## src/rtl/pipeline_ctrl.sv

```systemverilog
// Stall/flush sequencer for the five-stage pipeline: register enables, bubbles, PC update, halt drain.
// Optional feature macro: PIPELINE_CTRL_FORWARDING_EN (forwarding present, only load-use stalls).
module pipeline_ctrl (
    input  logic       CLK,
    input  logic       nRST,
    input  logic       ihit,
    input  logic       dhit,
    input  logic       mem_dreq,
    input  logic [4:0] id_rs,
    input  logic [4:0] id_rt,
    input  logic       id_uses_rt,
    input  logic       id_halt,
    input  logic       ex_RegWr,
    input  logic       ex_MemtoReg,
    input  logic [4:0] ex_WrDest,
    input  logic       mem_RegWr,
    input  logic [4:0] mem_WrDest,
    input  logic       mem_take,
    input  logic       wb_Halt,
    output logic       pc_en,
    output logic       ifid_en,
    output logic       idex_en,
    output logic       exmem_en,
    output logic       memwb_en,
    output logic       ifid_flush,
    output logic       idex_flush,
    output logic       exmem_flush,
    output logic       halt,
    output logic [1:0] dbg_state
);

    // Handshake note: there is no valid/ready pair here; ihit and dhit are
    // single-cycle completion strobes sampled combinationally each cycle.

    typedef enum logic [1:0] {
        RUN    = 2'd0,
        DRAIN  = 2'd1,
        HALTED = 2'd2
    } state_t;

    state_t state_q;
    state_t state_d;

    logic dstall;
    logic ex_match;
    logic data_hz;
    logic fetch_stop;
    logic halt_q;

    assign dstall   = mem_dreq & ~dhit;
    assign ex_match = (ex_WrDest != 5'd0) &&
                      ((ex_WrDest == id_rs) || (id_uses_rt && (ex_WrDest == id_rt)));

`ifdef PIPELINE_CTRL_FORWARDING_EN
    // Results are forwarded, so only a load feeding the next instruction stalls.
    logic unused_mem_fields;
    assign unused_mem_fields = ^{mem_RegWr, mem_WrDest};
    assign data_hz = ex_RegWr & ex_MemtoReg & ex_match;
`else
    // No forwarding: wait until the producer sits in MEM/WB, where the
    // write-before-read register file makes its result visible to ID.
    logic mem_match;
    assign mem_match = (mem_WrDest != 5'd0) &&
                       ((mem_WrDest == id_rs) || (id_uses_rt && (mem_WrDest == id_rt)));
    assign data_hz = (ex_RegWr & ex_match) | (mem_RegWr & mem_match);
`endif

    // A halt entering ID/EX stops fetch in the same cycle it is accepted.
    assign fetch_stop = ~ihit | (state_q == DRAIN) | id_halt;

    always_ff @(posedge CLK or negedge nRST) begin
        if (!nRST) begin
            state_q <= RUN;
            halt_q  <= 1'b0;
        end else begin
            state_q <= state_d;
            halt_q  <= (state_d == HALTED);
        end
    end

    always_comb begin
        state_d     = state_q;
        pc_en       = 1'b0;
        ifid_en     = 1'b0;
        idex_en     = 1'b0;
        exmem_en    = 1'b0;
        memwb_en    = 1'b0;
        ifid_flush  = 1'b0;
        idex_flush  = 1'b0;
        exmem_flush = 1'b0;

        if (!nRST) begin
            ifid_flush  = 1'b1;
            idex_flush  = 1'b1;
            exmem_flush = 1'b1;
        end else if (state_q != HALTED) begin
            // Flushed registers keep their enable high so the bubble is loaded.
            if (dstall) begin
                pc_en = 1'b0;
            end else if (mem_take) begin
                pc_en       = 1'b1;
                ifid_en     = 1'b1;
                idex_en     = 1'b1;
                exmem_en    = 1'b1;
                memwb_en    = 1'b1;
                ifid_flush  = 1'b1;
                idex_flush  = 1'b1;
                exmem_flush = 1'b1;
            end else if (data_hz) begin
                idex_en    = 1'b1;
                exmem_en   = 1'b1;
                memwb_en   = 1'b1;
                idex_flush = 1'b1;
            end else if (fetch_stop) begin
                ifid_en    = 1'b1;
                idex_en    = 1'b1;
                exmem_en   = 1'b1;
                memwb_en   = 1'b1;
                ifid_flush = 1'b1;
            end else begin
                pc_en    = 1'b1;
                ifid_en  = 1'b1;
                idex_en  = 1'b1;
                exmem_en = 1'b1;
                memwb_en = 1'b1;
            end

            case (state_q)
                RUN: begin
                    if (id_halt && !dstall && !mem_take && !data_hz)
                        state_d = DRAIN;
                end
                DRAIN: begin
                    // The halt retiring wins even over a frozen data access.
                    if (wb_Halt)
                        state_d = HALTED;
                    else if (mem_take && !dstall)
                        state_d = RUN;
                end
                default: state_d = state_q;
            endcase
        end
    end

    assign halt      = halt_q;
    assign dbg_state = state_q;

endmodule

```

## config.mk

```make
export PLATFORM = asap7
export DESIGN_NAME = pipeline_ctrl
export DESIGN_NICKNAME = d
export VERILOG_FILES = /design/src/rtl/pipeline_ctrl.sv
export SDC_FILE = /design/constraint.sdc
export NUM_CORES = 1
export LEC_CHECK = 0
export BUFFER_PORTS_ARGS = -buffer_cell BUFx2_ASAP7_75t_R
export CORE_MARGIN = 1
export CORE_UTILIZATION = 31
export CORNER = TC
export DETAILED_ROUTE_END_ITERATION = 10
export SETUP_SLACK_MARGIN = 20.0
export SLEW_MARGIN = 20
export SYNTH_ARGS = -nofsm -noshare
export SYNTH_HDL_FRONTEND = slang
export SYNTH_SLANG_ARGS = --single-unit
```

## constraint.sdc

```tcl
# times in ps, capacitances in fF
create_clock -name CLK -period 210 [get_ports CLK]
set_clock_uncertainty 20 [all_clocks]
set_input_delay 10.5 -clock CLK [delete_from_list [all_inputs] [get_ports CLK]]
set_output_delay 10.5 -clock CLK [all_outputs]
set_load 2 [all_outputs]
```

==> results by group, run 1 <==
Global route
  • Vias in the first global route: 941
  • First-pass GRT wire length: 369 um
  • GR Util All Layers: 0.05630
  • Total gr overflow: 0
  • Largest net degree at the start of global routing: 8

Final layout
  • Area of the multi-input gates: 6.226 um^2
  • FILL cells: 160
  • Antenna cells: 0
  • Ratio of cells with drive above 1 in the final layout: 0.7231
  • FF+latch area: 1.137 um^2
  • P&R area growth vs syn: 75.94%
  • Layout Nets: 163
  • Commonest non-fill, non-tap cells in the layout: 40 x BUFx2, 15 x XNOR2x2, 15 x BUFx3
  • Core Util, Final: 0.5833
  • Most common cell after layout, fill and taps aside: BUFx2

Clock tree
  • Worst-path clk slew: 10 ps
  • Worst skew pair latency: 33 ps
  • Root buffer cell: BUFx2
  • H-tree depth: 1
  • CTS tree: done
  • Cts bufs inserted: 3
  • # clock sinks: 3
  • Max clock buf depth: 2

Place
  • Dpl hpwl: 199.5 um
  • I/O Buffers: 41
  • DP Worst Slack: -36.73 ps
  • Global placement routability congestion: 0.4835

Critical path
  • CP Capture Type: output pin
  • R2r worst-path depth: 6
  • Critical Path Start Type: flip-flop
  • Crit path arrival time: 230 ps
  • RR Endpoint: halt$_DFF_PN0_
  • R2R Setup Slk: 2 ps
  • Reg-to-Reg Start: dbg_state[1]$_DFF_PN0_
  • Critical Path Fanout Max: 5
  • CP Class: reg2out
  • Critical Path RT: 180 ps

Timing
  • Max Freq: 3832 MHz
  • Worst setup margin: -50.98 ps
  • Min cycle time layout: 261.0 ps
  • Worst Hold Slack: 1.470 ps
  • Setup violators final: 9
  • Worst-margin pin slew: 50.06 ps
  • Period utilization: 1.243
  • Final hold vios: 0
  • Relative slew slack: 0.8436
  • RSZ-0062 raised after global routing: true
  • Fin. max-slew vios: 0

Floorplan
  • Die area: 50.92 um^2
  • I/O Pins: 43
  • Die height: 7.136 um
  • Core Rows: 18
  • Core ar.: 24.67 um^2
  • Die Span X: 7.136 um
  • Initial Utilization: 0.3315

Power
  • VDD IR max: 7.722 mV
  • Overall Power: 0.2239 mW
  • PD cells: 15560 nW/um^2
  • Pleak: 12.83 nW

Route
  • Routed WL: 226 um
  • Final ANT Viol Nets: 0
  • Initial DRC Count: 35
  • TritonRoute pass-1 iters: 3
  • WL per Instance: 1.361 um
  • Drc violations: 0
  • Vias: 877
  • Post-DR vias/cell: 5.283

Logic synthesis
  • Synth unique cells: 22
  • Ys Warns: 1
  • Yosys top cell area share: 0.2941
  • Syn Std Cell Area: 8.179 um^2
  • #FFs+latches synth: 3
  • Mapped Cells: 69
  • Mean Syn Cell Area: 0.1185 um^2
  • Top post-synthesis cells by area: XNOR2x2 29%, DFFASRHQNx1 14%, OA211x2 7.1%
  • Sequential area share after synthesis: 0.1390
  • Largest area contributor in the netlist: XNOR2x2

Run status
  • Failing checks: setup timing
  • Status: finished with violations

Min path
  • Worst min-delay path class: in2async

Flow run
  • Max-Cap Viols: 0
critical path: stages, from the launching register on:
cell	delay (ps)
DFFASRHQNx1	72
INVx2	13
OA211x2	34
OR2x2	23
OA211x2	34
BUFx3	20
flip-flops by register name (all words and copies together) (netlist names):
register	count
dbg_state	2
halt	1
power by group:
group / internal, mW / switching (mW) / total (mW) / leakage, nW
Combinational: 0.101 / 0.0586 / 0.160 / 12.0
Clock: 0.0189 / 0.00855 / 0.0275 / 0.273
Sequential: 0.0289 / 0.00778 / 0.0367 / 0.546
synth_stat cells, drive strengths merged:
cell	count
OA211	5
NOR2	1
AND5	4
OA222	1
XNOR2	17
DFFASRHQN	3
AO32	1
OR3	1
INV	12
NAND2	2
BUF	3
AOI22	1
AND2	3
AO21	6
TIEHI	1
OR5	2
AND3	3
OA21	1
AND4	1
OR2	1
metrics by stage:
stage               cells  cell area (um^2)  setup TNS (ps)
floorplan              71             8.384          -21.62
global placement      156             13.09          -132.9
detailed placement    156             13.09          -127.2
CTS                   164             14.04          -239.0
global route          166             14.39          -313.0
finish                166             14.39          -252.9
layer usage:
metal  GRT usage  wire, um  vias to the layer above
M1             -         -                      356
M2        0.1100        76                      433
M3        0.1044        96                       67
M4       0.03226        29                       21
M5       0.03212        24                        0
M6             0         0                        0
M7             0         0                        -
cell type report:
class,instances,area share
Sequential cell,3,0.07903
Multi-Input combinational cell,50,0.4326
Tap cell,36,0.07295
Tie cell,3,0.009119
Clock buffer,4,0.02026
Timing Repair Buffer,58,0.3445
Inverter,12,0.04154
how the worst max path moves through the flow:
stage | start | to | slack [ps]
floorplan | dbg_state[0]$_DFF_PN0_ | ifid_flush | -17
CTS | dbg_state[1]$_DFF_PN0_ | pc_en | -51
global placement | mem_WrDest[2] | pc_en | -38
global route | dbg_state[1]$_DFF_PN0_ | pc_en | -56
finish | dbg_state[1]$_DFF_PN0_ | pc_en | -51
detailed placement | mem_WrDest[2] | pc_en | -37
logic make-up (layout without fill, tap and decap cells):
kind of cell,after synthesis,in the layout,synth area share
xor gates and xnor gates,17,17,0.3369
AOI/OAI and AO/OA,15,15,0.2014
buffers and inverters,15,74,0.09447
other,1,3,0.005348
and+or+nand+nor,18,18,0.2228
DFF,3,3,0.1390
what timing repair did:
action	4_1_cts	5_1_grt
pin swaps	8	3
hold endpoints to repair	3	1
setup buffers	2	1
gates resized for setup	12	5
endpoints found under the setup margin	10	13
hold buffers	2	1
No activity file was read; power rests on OpenSTA's default activity.
==> run 2, diff against run 1 <==
--- a/config.mk
+++ b/config.mk
@@ -6,6 +6,7 @@
 export NUM_CORES = 1
 export LEC_CHECK = 0
 export BUFFER_PORTS_ARGS = -buffer_cell BUFx2_ASAP7_75t_R
+export CORE_ASPECT_RATIO = 1.25
 export CORE_MARGIN = 1
 export CORE_UTILIZATION = 31
 export CORNER = TC
==> run 2 against run 1 <==
Net effect:
- the run still ends with setup timing unresolved
- register-to-register slack better by 13 ps
- critical path depth did not move
- clock-buffer cell count stayed put
- critical endpoint unchanged
- largest power group unchanged
- highest routed layer unchanged
==> results by group, run 2 (synthesized netlist as in run 1, its figures left out) <==
Run status
  • Status: finished with violations
  • Failing checks: setup timing

Place
  • DP Worst Slack: -37.80 ps (-1.072 ps)
  • Global placement routability congestion: 0.5102 (+5.5%)
  • I/O Buffers: 41 (unchanged)
  • Dpl hpwl: 196.8 um (-1.4%)

Timing
  • Max Freq: 3941 MHz (+2.9%)
  • Final hold vios: 0 (unchanged)
  • Worst setup margin: -43.71 ps (+7.263 ps)
  • Relative slew slack: 0.8793 (+0.03577)
  • RSZ-0062 raised after global routing: true
  • Worst-margin pin slew: 38.61 ps (-11.45 ps)
  • TNS Setup: -221.8 ps (+31.10 ps)
  • Period utilization: 1.208 (-0.03458)
  • Min cycle time layout: 253.7 ps (-7.263 ps)
  • Setup violators final: 7 (-2)
  • Fin. max-slew vios: 0 (unchanged)

Critical path
  • Crit path arrival time: 223 ps (-7 ps)
  • CP Class: reg2out
  • Critical Path Fanout Max: 3 (-2)
  • Critical Path Start Type: flip-flop
  • CP Capture Type: output pin
  • Critical Path RT: 180 ps (about the same)

Final layout
  • Antenna cells: 0 (unchanged)
  • Ratio of cells with drive above 1 in the final layout: 0.7209 (-0.002147)
  • Commonest non-fill, non-tap cells in the layout: 42 x BUFx2, 15 x XNOR2x2, 13 x BUFx3
  • P&R area growth vs syn: 74.87%
  • Layout Nets: 162 (-0.61%)
  • Max reg flops: 2 (unchanged)
  • Most common cell after layout, fill and taps aside: BUFx2

Power
  • Combinational share of power: 0.715 (+0.002)
  • VDD IR max: 5.108 mV (-34%)
  • Net Sw Frac: 0.3401 (+0.005304)
  • Net Sw Power: 0.07567 mW (+0.94%)
  • Design internal power: 0.1468 mW (-1.4%)
  • Sequential power share: 0.158 (-0.006)
  • PD cells: 15560 nW/um^2 (about the same)
  • Pleak: 12.35 nW (-3.7%)
  • Clock network power share: 0.127 (+0.004)

Floorplan
  • Core ar.: 24.49 um^2 (-0.71%)
  • Die height: 7.743 um (+8.5%)
  • Die area: 51.06 um^2 (+0.26%)
  • I/O Pins: 43 (unchanged)
  • Die Span X: 6.594 um (-7.6%)
  • Initial Utilization: 0.3339 (+0.002369)
  • Core Rows: 20 (+2)

Clock tree
  • Worst-path clk slew: 9 ps (about the same)
  • Root buffer cell: BUFx2
  • Cts bufs inserted: 3 (unchanged)
  • H-tree depth: 1 (unchanged)
  • Worst skew pair latency: 34 ps (about the same)
  • # clock sinks: 3 (unchanged)
  • Max clock buf depth: 2 (unchanged)
  • CTS tree: done

Global route
  • GR Util All Layers: 0.05625 (about the same)
  • Largest net degree at the start of global routing: 8 (unchanged)
  • Vias in the first global route: 954 (+1.4%)
  • First-pass GRT wire length: 361 um (-2.2%)
  • Total gr overflow: 0 (unchanged)

Flow run
  • Max-Cap Viols: 0 (unchanged)

Route
  • Post-DR vias/cell: 5.296 (+0.24%)
  • Routed WL: 230 um (+1.8%)
  • Routed wl M4: 25 um (-14%)
  • WL M3: 115 um (+20%)
  • TritonRoute pass-1 iters: 1 (-2)
  • Initial DRC Count: 0 (-100%)
  • Vias: 895 (+2.1%)
  • M2 Wirelength: 72 um (-5.3%)
  • Top Metal Used: M5
  • Final ANT Viol Nets: 0 (unchanged)
  • Drc violations: 0 (unchanged)
  • WL per Instance: 1.361 um (about the same)

Min path
  • Worst min-delay path class: in2reg
[run 2: changes by cell type in the layout (fill, tap and decap cells not counted)]
cell,before,now
BUFx2,40,42
BUFx3,15,13
BUFx6f,7,5
BUFx4f,0,1
[run 2: repair_timing]
item / in CTS / in global routing
endpoints found under the hold margin: 3 / 0
pin swaps: 5 / 2
hold buffers: 2 / 0
setup buffers: 5 / 1
gates resized for setup: 11 / 2
setup endpoints to repair: 10 / 13
[run 2: routing by layer]
metal,global-route usage,vias to the layer above
M1,-,355
M2,0.09234,456
M3,0.1230,66
M4,0.02780,18
M5,0.03046,0
M6,0,0
M7,0,-
[run 2: path summary, 6_finish.rpt]
path	start	end	slack, ps	depth (start not counted)
max in group asynchronous	nRST	dbg_state[1]$_DFF_PN0_	151	4
min in group asynchronous	nRST	halt$_DFF_PN0_	0.5	4
setup reg to reg	dbg_state[0]$_DFF_PN0_	dbg_state[0]$_DFF_PN0_	15	3
hold reg to reg	dbg_state[1]$_DFF_PN0_	halt$_DFF_PN0_	88	3
hold / removal	mem_take	dbg_state[0]$_DFF_PN0_	0.5	3
setup / recovery	dbg_state[1]$_DFF_PN0_	pc_en	-44	5
[run 2: cell type report]
cell class                      count  area, um^2
Inverter                           12      0.5978
Multi-Input combinational cell     50       6.226
Tap cell                           40       1.166
Fill cell                         146       10.19
Sequential cell                     3       1.137
Timing Repair Buffer               57       4.753
Clock buffer                        4      0.2916
Tie cell                            3      0.1312
[run 2: power groups by stage]
stage	Sequential (mW)	Clock, mW	Combinational (mW)
5_1_grt	0.0356	0.0296	0.164
3_3_place_gp	0.0366	0	0.118
3_5_place_dp	0.0364	0	0.118
4_1_cts	0.0351	0.0275	0.156
6_report	0.0353	0.0283	0.159
2_1_floorplan	0.0362	0	0.0694
[run 2: per-stage QoR]
stage | power, mW | cell area, um^2 | util | hold slack, ps | instances
after floorplan | 0.1056 | 8.384 | - | -30.66 | 71
after global placement | 0.1542 | 12.95 | 0.5286 | 2.539 | 157
after detailed placement | 0.1546 | 12.95 | 0.5286 | 2.458 | 157
after CTS | 0.2183 | 14.13 | 0.5768 | 0.8588 | 168
after global routing | 0.2293 | 14.30 | 0.5839 | 0.9429 | 169
final | 0.2225 | 14.30 | 0.5839 | 0.4604 | 169
[run 2: worst max-delay path: stages, from the launching register on]
cell         delay (ps)
DFFASRHQNx1          66
INVx2                12
OA211x2              33
OR2x2                23
OA211x2              34
BUFx3                20
==> run 3, diff against run 2 <==
--- a/config.mk
+++ b/config.mk
@@ -11,6 +11,7 @@
 export CORE_UTILIZATION = 31
 export CORNER = TC
 export DETAILED_ROUTE_END_ITERATION = 10
+export HOLD_SLACK_MARGIN = 5.0
 export SETUP_SLACK_MARGIN = 20.0
 export SLEW_MARGIN = 20
 export SYNTH_ARGS = -nofsm -noshare
==> run 3 against run 2 <==
Net effect:
- the run still ends with setup timing unresolved
- sequential share of layout area fell by 0.12 points
- clock power barely moved
- first-iteration DRC count unchanged
- maximum frequency is essentially flat
- via count down 0.11%
- register-to-register slack barely moved
- worst setup slack got worse by 0.085 ps
- clock-buffer cell count unchanged
- combinational power is essentially flat
- critical path type unchanged
==> results by group, run 3 (synthesized netlist as in run 1, its figures left out) <==
Min path
  • Worst min-delay path class: in2reg
  • Worst hold endpoint: dbg_state[0]$_DFF_PN0_
  • WHS Path Cells: 3 (unchanged)
  • Hold Startpoint: id_halt

Timing
  • Worst-margin pin slew: 38.67 ps (+0.05807 ps)
  • Fin. max-slew vios: 0 (unchanged)
  • Final hold vios: 0 (unchanged)
  • Setup violators final: 7 (unchanged)
  • TNS Setup: -225.2 ps (-3.402 ps)
  • Worst setup margin: -43.80 ps (-0.08460 ps)
  • RSZ-0062 raised after global routing: true
  • Relative slew slack: 0.8792 (about the same)
  • Period utilization: 1.209 (about the same)
  • Min cycle time layout: 253.8 ps (+0.08460 ps)
  • Worst Hold Slack: 5.509 ps (+5.048 ps)
  • Max Freq: 3940 MHz (about the same)

Global route
  • Total gr overflow: 0 (unchanged)
  • Vias in the first global route: 970 (+1.7%)
  • First-pass GRT wire length: 367 um (+1.7%)
  • Largest net degree at the start of global routing: 8 (unchanged)
  • GR Util All Layers: 0.05698 (+0.0007231)

Critical path
  • Critical Path Most Common Cell: OA211x2
  • CP peak stage delay: 66 ps (about the same)
  • Critical Path Fanout Max: 3 (unchanged)
  • CP Cell Sequence: INVx2 > OA211x2 > OR2x2 > OA211x2 > BUFx3
  • CP bufs+invs: 2 (unchanged)
  • Critical Path RT: 180 ps (about the same)
  • Crit path arrival time: 223 ps (about the same)
  • Crit path max-delay family: compound AO/OA/AOI/OAI gates
  • Reg-to-Reg Start: dbg_state[0]$_DFF_PN0_
  • CP Capture Type: output pin
  • Max stage delay cell, worst path: DFFASRHQNx1
  • R2R Setup Slk: 15 ps (about the same)
  • R2r worst-path depth: 3 (unchanged)
  • Critical Path Start Type: flip-flop
  • RR Endpoint: dbg_state[0]$_DFF_PN0_
  • CP Class: reg2out

Place
  • Dpl hpwl: 196.8 um (unchanged)
  • DP Area: 12.95 um^2 (unchanged)
  • I/O Buffers: 41 (unchanged)
  • DP Worst Slack: -37.80 ps (unchanged)
  • Global placement routability congestion: 0.5102 (unchanged)
  • Placed cells: 157 (unchanged)

Clock tree
  • H-tree depth: 1 (unchanged)
  • Worst-path clk slew: 9 ps (about the same)
  • Max clock buf depth: 2 (unchanged)
  • CTS tree: done
  • Worst skew pair latency: 34 ps (about the same)
  • Root buffer cell: BUFx2
  • Cts bufs inserted: 3 (unchanged)
  • # clock sinks: 3 (unchanged)

Final layout
  • Most common cell after layout, fill and taps aside: BUFx2
  • Antenna cells: 0 (unchanged)
  • Finished Layout Cells: 172 (+1.8%)
  • Design area: 14.52 um^2 (+1.5%)
  • Max reg flops: 2 (unchanged)
  • P&R area growth vs syn: 77.55%
  • Layout Nets: 165 (+1.9%)
  • Commonest non-fill, non-tap cells in the layout: 45 x BUFx2, 15 x XNOR2x2, 13 x BUFx3
  • Ratio of cells with drive above 1 in the final layout: 0.7273 (+0.006342)

Floorplan
  • Core Rows: 20 (unchanged)
  • Die height: 7.743 um (unchanged)
  • I/O Pins: 43 (unchanged)
  • Die Span X: 6.594 um (unchanged)
  • Initial Utilization: 0.3339 (unchanged)
  • Die area: 51.06 um^2 (unchanged)
  • Core ar.: 24.49 um^2 (unchanged)

Power
  • Clock network power share: 0.127 (about the same)
  • Sequential power share: 0.158 (about the same)
  • Pleak: 12.55 nW (+1.7%)
  • Design internal power: 0.1475 mW (+0.48%)
  • Combinational share of power: 0.716 (about the same)
  • PD cells: 15390 nW/um^2 (-1.1%)
  • Net Sw Power: 0.07598 mW (+0.40%)
  • Net Sw Frac: 0.3399 (about the same)
  • VDD IR max: 5.163 mV (+1.1%)

Flow run
  • Max-Cap Viols: 0 (unchanged)

Route
  • WL per Instance: 1.355 um (-0.46%)
  • Vias: 894 (-0.11%)
  • TritonRoute pass-1 iters: 1 (unchanged)
  • Drc violations: 0 (unchanged)
  • Final ANT Viol Nets: 0 (unchanged)
  • M2 Wirelength: 71 um (-1.4%)
  • Post-DR vias/cell: 5.198 (-1.9%)
  • WL M3: 117 um (+1.7%)
  • Initial DRC Count: 0 (unchanged)
  • Routed WL: 233 um (+1.3%)
  • Routed wl M4: 26 um (+4.0%)

Run status
  • Status: finished with violations
  • Failing checks: setup timing
-- run 3: cell types whose count changed in the layout (fill, tap and decap cells not counted) --
cell | before | now
BUFx2 | 42 | 45
-- run 3: final cells by class --
| class | instances | area [um^2] |
|---|---|---|
| Sequential cell | 3 | 1.137 |
| Tap cell | 40 | 1.166 |
| Fill cell | 142 | 9.973 |
| Inverter | 12 | 0.5978 |
| Clock buffer | 4 | 0.2916 |
| Tie cell | 3 | 0.1312 |
| Timing Repair Buffer | 60 | 4.972 |
| Multi-Input combinational cell | 50 | 6.226 |
-- run 3: timing repair --
action | CTS | global route
endpoints found under the hold margin | 5 | 0
resized for setup | 11 | 2
setup buffers | 5 | 1
pin swaps | 5 | 2
hold buffers | 5 | 0
endpoints found under the setup margin | 10 | 13
-- run 3: worst reg2reg max path, delay by kind of cell, from the launching register on --
kind | cells | stage delay (ps)
AOI/OAI and AO/OA | 1 | 27
buffers and inverters | 1 | 25
and+or+nand+nor | 1 | 40
DFF | 1 | 65
-- run 3: routing by layer --
layer  GRT usage  up-vias  share of wire
M1             -      361              -
M2       0.09309      453           0.30
M3        0.1255       62           0.50
M4       0.02780       18           0.11
M5       0.03046        0          0.069
M6             0        0              0
M7             0        -              0
-- run 3: power by group through the flow --
stage               combinational, mW  clock (mW)  sequential [mW]
floorplan                      0.0694           0           0.0362
global placement                0.118           0           0.0366
detailed placement              0.118           0           0.0364
CTS                             0.156      0.0275           0.0351
global route                    0.165      0.0296           0.0356
finish                          0.160      0.0283           0.0353
-- run 3: per-stage QoR --
step           utilization  total power, mW
2_1_floorplan            -           0.1056
3_3_place_gp        0.5286           0.1542
3_5_place_dp        0.5286           0.1546
4_1_cts             0.5857           0.2192
5_1_grt             0.5929           0.2303
6_report            0.5929           0.2235
-- run 3: worst max-delay path by stage --
stage | startpoint | endpoint | slack [ps] | cells past startpoint
after floorplan | dbg_state[0]$_DFF_PN0_ | ifid_flush | -17 | 5
after global placement | mem_WrDest[2] | pc_en | -36 | 8
after detailed placement | mem_WrDest[2] | pc_en | -38 | 8
after CTS | dbg_state[1]$_DFF_PN0_ | pc_en | -42 | 5
after global routing | dbg_state[1]$_DFF_PN0_ | pc_en | -49 | 5
final | dbg_state[1]$_DFF_PN0_ | pc_en | -44 | 5
